[src/rtl/fps_regfile_pkg.sv]
// Shared constants for the FPS config register file.
// Defaults, address map and status bit positions.
package fps_regfile_pkg;

  localparam int DATA_W_DEF     = 8;
  localparam int ADDR_W_DEF     = 8;
  localparam int NUMREGS_DEF    = 9;
  localparam int NUM_STATUS_DEF = 2;

  localparam int CFG_BASE    = 0;
  localparam int STATUS_BASE = CFG_BASE + NUMREGS_DEF;
  localparam int STATUS0     = STATUS_BASE;
  localparam int STATUS1     = STATUS_BASE + 1;
  localparam int ADDR_END    = STATUS_BASE + NUM_STATUS_DEF;

  localparam logic [NUMREGS_DEF*DATA_W_DEF-1:0] RST_VEC_DEF = '0;

  localparam int STS0_PLL_UNLOCK = 0;
  localparam int STS0_ADC_OVR    = 1;
  localparam int STS0_BIAS_FAULT = 2;
  localparam int STS1_FIFO_OVF   = 0;
  localparam int STS1_FIFO_UNF   = 1;

endpackage

[src/rtl/status_sticky_reg.sv]
// One sticky status register: level set, write-1-to-clear.
// A set and a clear on the same bit in one cycle leaves it set.
module status_sticky_reg
  import fps_regfile_pkg::*;
#(
  parameter int DATA_W = DATA_W_DEF
) (
  input  logic              clk,
  input  logic              reset_n,
  input  logic [DATA_W-1:0] set,
  input  logic [DATA_W-1:0] clr,
  output logic [DATA_W-1:0] value
);

  always_ff @(posedge clk or negedge reset_n) begin
    if (!reset_n) value <= '0;
    else value <= (value & ~clr) | set;
  end

endmodule

[src/rtl/cfg_regfile_shadow.sv]
// Staged config registers with atomic apply to the active outputs,
// sticky status registers above the config space, registered reads.
module cfg_regfile_shadow
  import fps_regfile_pkg::*;
#(
  parameter int DATA_W     = DATA_W_DEF,
  parameter int ADDR_W     = ADDR_W_DEF,
  parameter int NUMREGS    = NUMREGS_DEF,
  parameter int NUM_STATUS = NUM_STATUS_DEF,
  parameter logic [NUMREGS*DATA_W-1:0] RESET_VALUE =
    (NUMREGS*DATA_W)'(RST_VEC_DEF)
) (
  input  logic              clk,
  input  logic              reset_n,
  output logic [DATA_W-1:0] config_bits [NUMREGS],
  input  logic              write,
  input  logic [ADDR_W-1:0] write_addr,
  input  logic [DATA_W-1:0] write_data,
  input  logic [DATA_W-1:0] write_mask,
  input  logic              read,
  input  logic [ADDR_W-1:0] read_addr,
  input  logic              read_sel,
  output logic [DATA_W-1:0] read_data,
  output logic              read_valid,
  input  logic              apply,
  output logic              cfg_updated,
  input  logic [DATA_W-1:0] status_set [NUM_STATUS],
  output logic              addr_err
);

  if ((64'(NUMREGS) + 64'(NUM_STATUS)) > (64'd1 << ADDR_W)) begin : g_chk
    $error("register map does not fit in ADDR_W");
  end

  // One extra bit so the map size itself is representable.
  localparam logic [ADDR_W:0] END_A =
    (ADDR_W+1)'(NUMREGS + NUM_STATUS);

  logic [DATA_W-1:0] staging [NUMREGS];
  logic [DATA_W-1:0] sts [NUM_STATUS];
  logic [DATA_W-1:0] rd_next;
  logic              wr_oor;
  logic              rd_oor;

  assign wr_oor = {1'b0, write_addr} >= END_A;
  assign rd_oor = {1'b0, read_addr} >= END_A;

  always_ff @(posedge clk or negedge reset_n) begin
    if (!reset_n) begin
      for (int i = 0; i < NUMREGS; i++) begin
        staging[i]     <= RESET_VALUE[i*DATA_W +: DATA_W];
        config_bits[i] <= RESET_VALUE[i*DATA_W +: DATA_W];
      end
    end else begin
      for (int i = 0; i < NUMREGS; i++) begin
        if (write && write_addr == ADDR_W'(i)) begin
          staging[i] <= (staging[i] & ~write_mask)
                      | (write_data & write_mask);
        end
        if (apply) config_bits[i] <= staging[i];
      end
    end
  end

  for (genvar j = 0; j < NUM_STATUS; j++) begin : g_sts
    logic [DATA_W-1:0] clr;
    assign clr = (write && write_addr == ADDR_W'(NUMREGS + j))
               ? (write_data & write_mask) : '0;
    status_sticky_reg #(.DATA_W(DATA_W)) u_sts (
      .clk     (clk),
      .reset_n (reset_n),
      .set     (status_set[j]),
      .clr     (clr),
      .value   (sts[j])
    );
  end

  always_comb begin
    rd_next = '0;
    for (int i = 0; i < NUMREGS; i++) begin
      if (read_addr == ADDR_W'(i)) begin
        rd_next = read_sel ? config_bits[i] : staging[i];
      end
    end
    for (int j = 0; j < NUM_STATUS; j++) begin
      if (read_addr == ADDR_W'(NUMREGS + j)) rd_next = sts[j];
    end
  end

  always_ff @(posedge clk or negedge reset_n) begin
    if (!reset_n) begin
      read_data   <= '0;
      read_valid  <= 1'b0;
      cfg_updated <= 1'b0;
      addr_err    <= 1'b0;
    end else begin
      read_valid  <= read;
      cfg_updated <= apply;
      if (read) read_data <= rd_next;
      if ((write && wr_oor) || (read && rd_oor)) addr_err <= 1'b1;
    end
  end

endmodule

[config.mk]
export PLATFORM = asap7
export DESIGN_NAME = cfg_regfile_shadow
export DESIGN_NICKNAME = d
export VERILOG_FILES = /design/src/rtl/fps_regfile_pkg.sv /design/src/rtl/status_sticky_reg.sv /design/src/rtl/cfg_regfile_shadow.sv
export SDC_FILE = /design/constraint.sdc
export NUM_CORES = 1
export LEC_CHECK = 0
export ABC_AREA = 1
export BUFFER_PORTS_ARGS = -buffer_cell BUFx3_ASAP7_75t_R
export CAP_MARGIN = 15
export CORE_UTILIZATION = 54
export CORNER = WC
export DETAILED_ROUTE_END_ITERATION = 10
export PLACE_DENSITY_LB_ADDON = 0.3
export RECOVER_POWER = 100
export SLEW_MARGIN = 15
export SYNTH_ARGS = -nofsm -noshare
export SYNTH_HDL_FRONTEND = slang
export SYNTH_SLANG_ARGS = --single-unit
[constraint.sdc]
# times in ps, capacitances in fF
create_clock -name clk -period 360 [get_ports clk]
set_clock_uncertainty 5 [all_clocks]
set_input_delay 72 -clock clk [delete_from_list [all_inputs] [get_ports clk]]
set_output_delay 72 -clock clk [all_outputs]
set_load 5 [all_outputs]
==> results of run 1 <==
-- path summary, 6_finish.rpt --
kind                                                     end                               from  cells past startpoint  slack, ps
setup / recovery                             config_bits[43]        config_bits[43]$_DFFE_PN0P_                      2        -15
hold / removal                      read_data[6]$_DFFE_PN0P_                               read                      4          4
setup reg to reg                    read_data[2]$_DFFE_PN0P_        config_bits[58]$_DFFE_PN0P_                      9          2
hold reg to reg            g_sts[0].u_sts.value[4]$_DFF_PN0_  g_sts[0].u_sts.value[4]$_DFF_PN0_                      1         85
max in group asynchronous            staging[32]$_DFFE_PN0P_                            reset_n                      4        178
min in group asynchronous        config_bits[13]$_DFFE_PN0P_                            reset_n                      4         70
-- through the flow --
stage	power, µW	area [µm²]	hold WS (ps)	util (%)	worst slack (ps)
global placement	495	175	80.2	64.4	-35.4
floorplan	439	156	38.8	-	0.672
global route	898	195	0.193	71.8	-29.0
detailed placement	496	175	81.6	64.4	-38.6
finish	875	195	4.16	71.8	-14.6
CTS	868	193	1.27	70.8	-17.2
-- area by class of cell --
class / instances / area [µm²] / share of cell area [%]
Multi-Input combinational cell: 723 / 70.9 / 36.3
Sequential cell: 171 / 64.8 / 33.2
Timing Repair Buffer: 403 / 34.6 / 17.7
Inverter: 195 / 9.13 / 4.67
Tie cell: 171 / 7.48 / 3.83
Clock buffer: 21 / 4.02 / 2.06
Tap cell: 122 / 3.56 / 1.82
Clock inverter: 8 / 0.758 / 0.388
-- timing repair --
action | in CTS | in global routing
setup buffers | 103 | 48
pin swaps | 0 | 13
hold buffers | 42 | 6
endpoints found under the hold margin | 77 | 9
setup endpoints to repair | 81 | 89
-- metal layers --
metal  up-vias  share of wire, %  global-route usage [%]
M7           -             0.026                       0
M6           2                 0                       0
M5           2               3.1                    3.15
M4         137                15                    3.99
M3        1044                49                    27.8
M2        6536                32                    32.2
M1        4462                 -                       -
-- power breakdown --
group	internal [µW]	switching (µW)
sequential	313	9.85
combinational	76.8	115
clock	191	167
-- synthesized netlist by cell type --
master       count  area share [%]
AND2x2          41             2.4
AND2x4           2            0.20
AND3x1           7            0.41
AND3x2           1           0.069
AND3x4           1            0.14
AO21x1         120             7.1
AOI211x1        14             1.6
AOI21x1         18             1.4
AOI22x1          8            0.79
BUFx2           34             1.7
BUFx3            6            0.35
BUFx4f           2            0.16
BUFx6f           2            0.20
DFFASRHQNx1    171              44
INVx1          186             5.5
INVx2            8            0.31
INVx4            1           0.059
NAND2x1        193              11
NAND2x2          5            0.49
NAND3x1          2            0.22
NOR2x1         132             7.8
NOR2x2          17             1.7
NOR3x1          10             1.1
OA21x2          27             1.9
OAI21x1         86             6.8
OAI22x1         12             1.2
OR3x1           27             1.6
TIEHIx1          1           0.029
-- cell usage in the layout, fill, tap and decap left out, types with 2 or more instances in the layout --
master and count:
NAND2x2 4, NAND3x1 2, BUFx2 241, NAND2x1 194, INVx4 3, NOR2x1 136
BUFx10 18, AO21x1 120, INVx2 38, AOI211x1 14, AOI22x1 8, OAI21x1 86
NOR2x2 13, BUFx6f 48, INVx6 2, AND2x2 43, OAI22x1 12, BUFx3 113
OR3x1 27, AND3x1 9, INVx5 2, NOR3x1 10, INVx1 156, INVx3 2
AOI21x1 18, OA21x2 27, DFFASRHQNx1 171, TIEHIx1 171
-- cells by family after synthesis --
kind of cell | after synthesis | synth area share, %
AO/OA/AOI/OAI | 285 | 20.7
buffers and inverters | 239 | 8.22
flip-flops | 171 | 43.6
other | 1 | 0.0294
AND/OR/NAND/NOR | 438 | 27.4
-- tightest hold or removal path, stage by stage --
cell and delay [ps]:
BUFx2 23, BUFx3 33, NOR2x1 20, AOI21x1 12
-- flip-flops by register name, indices dropped and copies added, names as in the netlist --
register / cells
addr_err: 1
cfg_updated: 1
config_bits: 72
g_sts.u_sts.value: 16
read_data: 8
read_valid: 1
staging: 72
==> metrics.yaml, run 1 <==
run_status:
  run_status: "finished, violations left"
  failed_checks: "negative setup slack"
power:
  power.static_leakage_uw: 2.43
  ir_worst_vdd_mv: 3.02
  power_per_cell_area_nw_per_um2: 4480
cts:
  clock-root-buffer: "BUFx4"
  clk_transition_reported_paths_ps: 27
  count_of_h_tree_levels_built_during_cts: 4
  tritoncts_clock_tree: "done"
  clock_sinks: 171
  cts_buffers: 17
  cts-root-to-sink-buffers: 2
  clock_latency_ps: 129
setup_path:
  crit_family: "flip-flops"
  worstPathMaxFanout: 2
  master_of_the_slowest_instance_on_the_critical_path: "DFFASRHQNx1"
  critical_path.startpoint_type: "flip-flop"
  setup.worst_path.class: "flip-flop to output port"
  critical_path_capture_point_type: "output port"
  crit_chain: "INVx1 -> BUFx3"
  cp.buffers_inverters: 2
  delay_of_the_slowest_cell_on_the_worst_path_ps: 100
  worst_ep_required_ps: 283
  critical_path_arrival_ps: 298
floorplan:
  design.die.area_um2: 345
  placeableCoreArea_um2: 272
  die_h_um: 18.6
  fp.dieW_um: 18.6
  row_count: 61
  boundaryPins: 137
  initial_core_util_pct: 54.6
detailed_routing:
  route.vias.total: 12183
  m4_length_um: 594
  route.antenna.remaining_nets: 0
  wl_m3_mm: 1.92
  detail_route.wirelength_mm: 3.90
  drt-initial-drc-count: 296
  avgRoutedWirePerCell_um: 2.15
  drt_pre_antenna_iters: 4
  m2_length_mm: 1.26
  drt-vias-per-instance: 6.72
  drt_drc: 0
logic_synthesis:
  postSynthRegisterBits: 171
  syn_avg_cell_area_um2: 0.131
  synthesis.yosys.warnings: 1
  portion_of_the_post_synthesis_area_used_by_sequential_elements_pct: 43.6
  netlist_area_pre_place_um2: 149
  netlist_instances: 1134
  synth_cell_type_count: 28
sta:
  fin_ws_ps: -14.6
  slew-limit-headroom_pct: 13.5
  period_share_pct: 104
  least_margin_pin_slew_ps: 277
  totalNegativeSetupSlack_ps: -311
  hold_viol_final: 0
  timing.final.crit_period_ps: 375
  clock.fmax_mhz: 2670
  maxSlewViolCount: 0
  grt_setup_unrepaired: "true"
  final-setup-viol-count: 48
finish:
  final_net_count: 1736
  diodes: 0
  n_fill_cell: 1363
  drive_above_1_share_pct: 33.0
  layout-area-overhead-vs-synth_pct: 31.5
  final-instance-count-excl-fill: 1814
hold_path:
  min-delay-path-class: "primary input to flip-flop"
global_routing:
  grt_overflow: 0
  grt_first_pass_wirelength_mm: 5.85
  first_global_vias: 10800
  global_route.usage.total_pct: 13.7
  pin_count_of_the_biggest_net_entering_global_routing: 40
placed_design:
  finalWeightedCongestion: 0.630
  placement.io_buffers: 136
  detailed_place_hpwl_mm: 2.80
  place_inst: 1588
flow_run:
  maximum_capacitance_violations: 0
No activity file was read; power rests on OpenSTA's default activity.
==> run 2: changes to the inputs <==
Settings changed: GPL_TIMING_DRIVEN set to 0.
==> run 2 against run 1 <==
  * The flow finishes with violations (max-slew violations, negative setup slack)
  * Sequential power barely moved
  * Global-route usage increased by 0.88 points
  * Core utilization is 0.086 points higher
  * Cell count decreased by 0.39%
  * Combinational power is essentially flat
  * Clock power is 7.8% higher
  * Die area unchanged
  * Wire length rose by 7.3%
==> metrics.yaml, run 2 (same netlist as run 1, synthesis figures left out) <==
sta:
  least_margin_pin_slew_ps: 519  # +242 ps
  timing.final.crit_period_ps: 380  # +5.59 ps
  period_share_pct: 106  # +1.6 points
  grt_setup_unrepaired: "true"
  final-setup-viol-count: 62  # +29%
  fin_ws_ps: -20.2  # -5.59 ps
  maxSlewViolCount: 133  # +133
  hold_viol_final: 0  # unchanged
  slew-limit-headroom_pct: -62.2  # -76 points
  clock.fmax_mhz: 2630  # -1.5%
cts:
  count_of_h_tree_levels_built_during_cts: 4  # unchanged
  clock_latency_ps: 130  # +2 ps
  cts-root-to-sink-buffers: 2  # unchanged
  clock_sinks: 171  # unchanged
  cts_buffers: 17  # unchanged
  clock-root-buffer: "BUFx4"
  tritoncts_clock_tree: "done"
  clk_transition_reported_paths_ps: 26  # about the same
power:
  power.static_leakage_uw: 2.41  # -0.65%
  total_power_uw: 904  # +3.3%
  ir_worst_vdd_mv: 3.50  # +16%
  power_per_cell_area_nw_per_um2: 4620  # +3.1%
finish:
  finalInstanceArea_um2: 196  # +0.12%
  layout-area-overhead-vs-synth_pct: 31.6
  final_net_count: 1726  # -0.58%
  largestRegisters: "config_bits (72), staging (72), g_sts.u_sts.value (16)"
  layout.cells.most_common: "BUFx2"
  most_frequent_cells_in_the_layout: "247 x BUFx2, 193 x NAND2x1, 171 x DFFASRHQNx1, 171 x TIEHIx1, 148 x INVx1"
  diodes: 0  # unchanged
  drive_above_1_share_pct: 33.2  # +0.26 points
floorplan:
  row_count: 61  # unchanged
  design.die.area_um2: 345  # unchanged
  placeableCoreArea_um2: 272  # unchanged
  fp.dieW_um: 18.6  # unchanged
  initial_core_util_pct: 54.6  # unchanged
  die_h_um: 18.6  # unchanged
  boundaryPins: 137  # unchanged
setup_path:
  worst_ep_required_ps: 283  # about the same
  worstPathMaxFanout: 3  # +1
  critical_path_capture_point_type: "output port"
  critical_path.startpoint_type: "flip-flop"
  setup.worst_path.class: "flip-flop to output port"
  critical_path_arrival_ps: 303  # +6 ps
detailed_routing:
  detail_route.wirelength_mm: 4.19  # +7.3%
  route.antenna.remaining_nets: 0  # unchanged
  drt_drc: 0  # unchanged
  avgRoutedWirePerCell_um: 2.32  # +7.7%
  route.vias.total: 12325  # +1.2%
  m2_length_mm: 1.33  # +5.5%
  drt_pre_antenna_iters: 4  # unchanged
  wl_m3_mm: 2.09  # +8.8%
  drt-initial-drc-count: 311  # +5.1%
  drt-vias-per-instance: 6.82  # +1.6%
  m4_length_um: 624  # +5.1%
global_routing:
  pin_count_of_the_biggest_net_entering_global_routing: 73  # +83%
  busiest_layer: "M2"
  global_route.usage.total_pct: 14.6  # +0.88 points
  grt_overflow: 0  # unchanged
  first_global_vias: 11050  # +2.3%
  m4_track_utilization_from_global_routing_pct: 3.97  # -0.023 points
  m2_usage_pct: 33.8  # +1.6 points
  groute.layer.m3.usage_pct: 30.1  # +2.3 points
  grt_first_pass_wirelength_mm: 6.13  # +4.7%
placed_design:
  placement.io_buffers: 135  # -0.74%
  detailed_place.area_um2: 172  # -1.6%
  detailed_place_hpwl_mm: 2.86  # +2.2%
  finalWeightedCongestion: 0.603  # -4.2%
run_status:
  run_status: "finished, violations left"
  failed_checks: "max-slew violations, negative setup slack"
flow_run:
  maximum_capacitance_violations: 0  # unchanged
hold_path:
  min-delay-path-class: "primary input to flip-flop"
-- run 2: layout make-up --
type,instances,area [µm²]
buffer,44,3.50
tie,171,7.48
clock buffer,21,4.05
inverter,195,9.21
clock inverter,11,2.01
timing repair buffer,349,29.9
tap,122,3.56
fill,1335,76.6
multi-input combinational,723,71.0
sequential,171,64.8
-- run 2: power by group --
group / internal [µW] / switching (µW)
clock: 199 / 187
combinational: 74.7 / 118
sequential: 313 / 9.63
total: 587 / 314
-- run 2: through the flow --
step,TNS [ps],utilization (%),hold WS [ps],setup slack (ps),instances
detailed placement,-3640,63.3,73.0,-62.1,1563
global route,-1231,71.9,-0.475,-27.7,1807
floorplan,0,-,38.8,0.672,1304
global placement,-15857,63.0,73.0,-84.0,1561
CTS,-476,70.8,0.234,-22.3,1755
finish,-478,71.9,3.29,-20.2,1807
-- run 2: final timing paths --
check / from / to / slack (ps) / depth (start not counted)
setup / recovery: config_bits[3]$_DFFE_PN0P_ / config_bits[3] / -20 / 2
hold / removal: write_data[4] / g_sts[0].u_sts.value[4]$_DFF_PN0_ / 3 / 4
setup reg to reg: config_bits[66]$_DFFE_PN0P_ / read_data[2]$_DFFE_PN0P_ / -8 / 9
hold reg to reg: g_sts[0].u_sts.value[4]$_DFF_PN0_ / g_sts[0].u_sts.value[4]$_DFF_PN0_ / 78 / 1
max in group asynchronous: reset_n / config_bits[63]$_DFFE_PN0P_ / 102 / 4
min in group asynchronous: reset_n / config_bits[59]$_DFFE_PN0P_ / 66 / 4
-- run 2: timing repair --
action / in CTS / in global routing
endpoints found under the hold margin: 58 / 2
setup buffers: 107 / 50
gates cloned: 0 / 0
pin swaps: 0 / 7
hold buffers: 53 / 2
endpoints found under the setup margin: 81 / 88
-- run 2: layer usage --
metal | vias to the layer above | share of wire [%]
M1 | 4445 | -
M5 | 6 | 3.0
M3 | 1141 | 50
M4 | 129 | 15
M2 | 6602 | 32
M7 | - | 0.19
M6 | 2 | 0.096
-- run 2: critical path, cell delays in order, from the launching register on --
cell and delay, ps:
DFFASRHQNx1 106, INVx1 28, BUFx3 40
==> run 3: changes to the inputs <==
Settings changed: CORE_UTILIZATION 54 to 55, CTS_BUF_LIST set to BUFx4_ASAP7_75t_R BUFx8_ASAP7_75t_R, CTS_CLUSTER_SIZE set to 10.
==> run 3 against run 2 <==
  * The flow still finishes with violations (max-slew violations, negative setup slack)
  * Setup slack gained 9.5 ps
  * Count of clock-buffer cells in the layout shrank 2
  * Clock power shrank 15%
  * Critical path depth is the same
  * Global-route usage shrank 0.18 points
  * Worst hold slack gained 2.1 ps
  * Flip-flop and latch count is the same
  * Wire length shrank 1.6%
  * Register-to-register slack gained 9 ps
  * Largest power group unchanged
  * Highest routed layer unchanged
==> metrics.yaml, run 3 (same netlist as run 1, synthesis figures left out) <==
run_status:
  run_status: "finished, violations left"
  failed_checks: "max-slew violations, negative setup slack"
detailed_routing:
  drt-vias-per-instance: 6.85  # +0.49%
  drt_pre_antenna_iters: 4  # unchanged
  drt_drc: 0  # unchanged
  route.antenna.remaining_nets: 0  # unchanged
  avgRoutedWirePerCell_um: 2.31  # -0.28%
  route.vias.total: 12228  # -0.79%
  drt-initial-drc-count: 304  # -2.3%
  detail_route.wirelength_mm: 4.12  # -1.6%
floorplan:
  boundaryPins: 137  # unchanged
  initial_core_util_pct: 56.0  # +1.5 points
  design.die.area_um2: 340  # -1.6%
  die_h_um: 18.4  # -0.82%
  placeableCoreArea_um2: 265  # -2.6%
  row_count: 60  # -1.6%
  fp.dieW_um: 18.4  # -0.82%
placed_design:
  detailed_place_hpwl_mm: 2.87  # +0.61%
  finalWeightedCongestion: 0.631  # +4.6%
  placement.io_buffers: 135  # unchanged
power:
  swShare_pct: 36.5  # +1.7 points
  power.static_leakage_uw: 2.33  # -3.6%
  ir_worst_vdd_mv: 2.62  # -25%
  comb_power_share_pct: 22.7  # +1.2 points
  reg_power_share_pct: 38.3  # +2.5 points
  power.clock.fraction_pct: 39.0  # -3.7 points
  p_int_uw: 532  # -9.3%
  power_per_cell_area_nw_per_um2: 4370  # -5.5%
  power.net_switching_uw: 307  # -2.2%
cts:
  clock_sinks: 171  # unchanged
  count_of_h_tree_levels_built_during_cts: 4  # unchanged
  clk_transition_reported_paths_ps: 33  # +7 ps
  clock_latency_ps: 124  # -6 ps
  clock-root-buffer: "BUFx4"
  cts-root-to-sink-buffers: 2  # unchanged
  cts_buffers: 17  # unchanged
  tritoncts_clock_tree: "done"
sta:
  maxSlewViolCount: 134  # +0.75%
  least_margin_pin_slew_ps: 518  # -0.780 ps
  hold_viol_final: 0  # unchanged
  period_share_pct: 103  # -2.6 points
  finalHoldWorstSlack_ps: 5.36  # +2.07 ps
  totalNegativeSetupSlack_ps: -161  # +317 ps
  fin_ws_ps: -10.7  # +9.51 ps
  timing.final.crit_period_ps: 371  # -9.51 ps
  slew-limit-headroom_pct: -62.0  # +0.24 points
  final-setup-viol-count: 35  # -44%
  grt_setup_unrepaired: "true"
  clock.fmax_mhz: 2700  # +2.6%
setup_path:
  master_of_the_slowest_instance_on_the_critical_path: "DFFASRHQNx1"
  setup.worst_path.class: "flip-flop to output port"
  worst_ep_required_ps: 283  # about the same
  crit_chain: "INVx1 -> BUFx3"
  cp.buffers_inverters: 2  # unchanged
  crit_family: "flip-flops"
  delay_of_the_slowest_cell_on_the_worst_path_ps: 103  # -4 ps
  critical_path_capture_point_type: "output port"
  critical_path.startpoint_type: "flip-flop"
  critical_path_arrival_ps: 294  # -10 ps
  worstPathMaxFanout: 2  # -1
global_routing:
  global_route.usage.total_pct: 14.4  # -0.18 points
  first_global_vias: 10849  # -1.8%
  grt_first_pass_wirelength_mm: 6.02  # -1.7%
  pin_count_of_the_biggest_net_entering_global_routing: 73  # unchanged
  grt_overflow: 0  # unchanged
finish:
  n_fill_cell: 1309  # -1.9%
  layout-area-overhead-vs-synth_pct: 29.8
  layout.cells.most_common: "BUFx2"
  drive_above_1_share_pct: 32.3  # -0.96 points
  final_net_count: 1705  # -1.2%
  diodes: 0  # unchanged
  most_frequent_cells_in_the_layout: "229 x BUFx2, 193 x NAND2x1, 171 x DFFASRHQNx1, 171 x TIEHIx1, 150 x INVx1"
  largestRegisters: "config_bits (72), staging (72), g_sts.u_sts.value (16)"
hold_path:
  min-delay-path-class: "primary input to flip-flop"
flow_run:
  maximum_capacitance_violations: 0  # unchanged
==> run 3: changes by cell type in the layout (fill, tap and decap cells not counted), sizes merged <==
cell | before | now
BUF | 414 | 391
CKINVDC | 4 | 5
INV | 202 | 203
==> run 3: area by class of cell <==
| type | count | area [µm²] | area share, % |
|---|---|---|---|
| Multi-Input combinational cell | 723 | 71.0 | 36.8 |
| Sequential cell | 171 | 64.8 | 33.6 |
| Timing Repair Buffer | 328 | 27.8 | 14.4 |
| Inverter | 195 | 9.19 | 4.77 |
| Tie cell | 171 | 7.48 | 3.88 |
| Buffer | 44 | 3.50 | 1.82 |
| Tap cell | 120 | 3.50 | 1.82 |
| Clock buffer | 19 | 3.11 | 1.61 |
| Clock inverter | 13 | 2.35 | 1.22 |
==> run 3: power by group through the flow <==
stage	sequential (µW)	clock, µW	combinational [µW]
2_1_floorplan	329	0	110
3_3_place_gp	331	0	161
3_5_place_dp	330	0	165
4_1_cts	322	326	181
5_1_grt	323	341	198
6_report	323	328	191
==> run 3: final timing paths <==
| check | endpoint | from | cells after the start | slack, ps |
|---|---|---|---|---|
| setup / recovery | config_bits[41] | config_bits[41]$_DFFE_PN0P_ | 2 | -11 |
| hold / removal | g_sts[0].u_sts.value[5]$_DFF_PN0_ | write_mask[5] | 4 | 5 |
| setup reg to reg | read_data[2]$_DFFE_PN0P_ | config_bits[2]$_DFFE_PN0P_ | 7 | 1 |
| hold reg to reg | g_sts[1].u_sts.value[0]$_DFF_PN0_ | g_sts[1].u_sts.value[0]$_DFF_PN0_ | 1 | 82 |
| max in group asynchronous | staging[60]$_DFFE_PN0P_ | reset_n | 4 | 96 |
| min in group asynchronous | config_bits[21]$_DFFE_PN0P_ | reset_n | 4 | 68 |
==> run 3: layer usage <==
layer  track usage (%)  up-vias  routed length [µm]
M2                32.4     6546                1250
M6                   0        2                   7
M4                4.46      152                 642
M7               0.232        -                   7
M5                3.88       10                 150
M1                   -     4403                   -
M3                29.7     1115                2060
==> run 3: worst reg2reg max path, stage delays in order, from the launching register on <==
cell         delay (ps)
DFFASRHQNx1         100
BUFx2                40
BUFx2                31
AND2x2               31
AO21x1               38
OAI21x1              27
NOR3x1               33
AOI21x1              20
==> run 3: through the flow <==
step | cells | util (%) | setup WS, ps | power, µW | cell area [µm²]
after floorplan | 1304 | - | 0.672 | 439 | 156
after global placement | 1559 | 64.6 | -82.5 | 492 | 171
after detailed placement | 1561 | 65.0 | -55.0 | 495 | 172
after CTS | 1719 | 70.9 | -17.7 | 829 | 188
after global routing | 1784 | 72.7 | -23.3 | 862 | 193
final | 1784 | 72.7 | -10.7 | 842 | 193
==> run 3: timing repair <==
action | 4_1_cts | 5_1_grt
pin swaps | 0 | 3
hold buffers | 41 | 0
hold endpoints to repair | 57 | 0
setup endpoints to repair | 68 | 86
setup buffers | 85 | 65
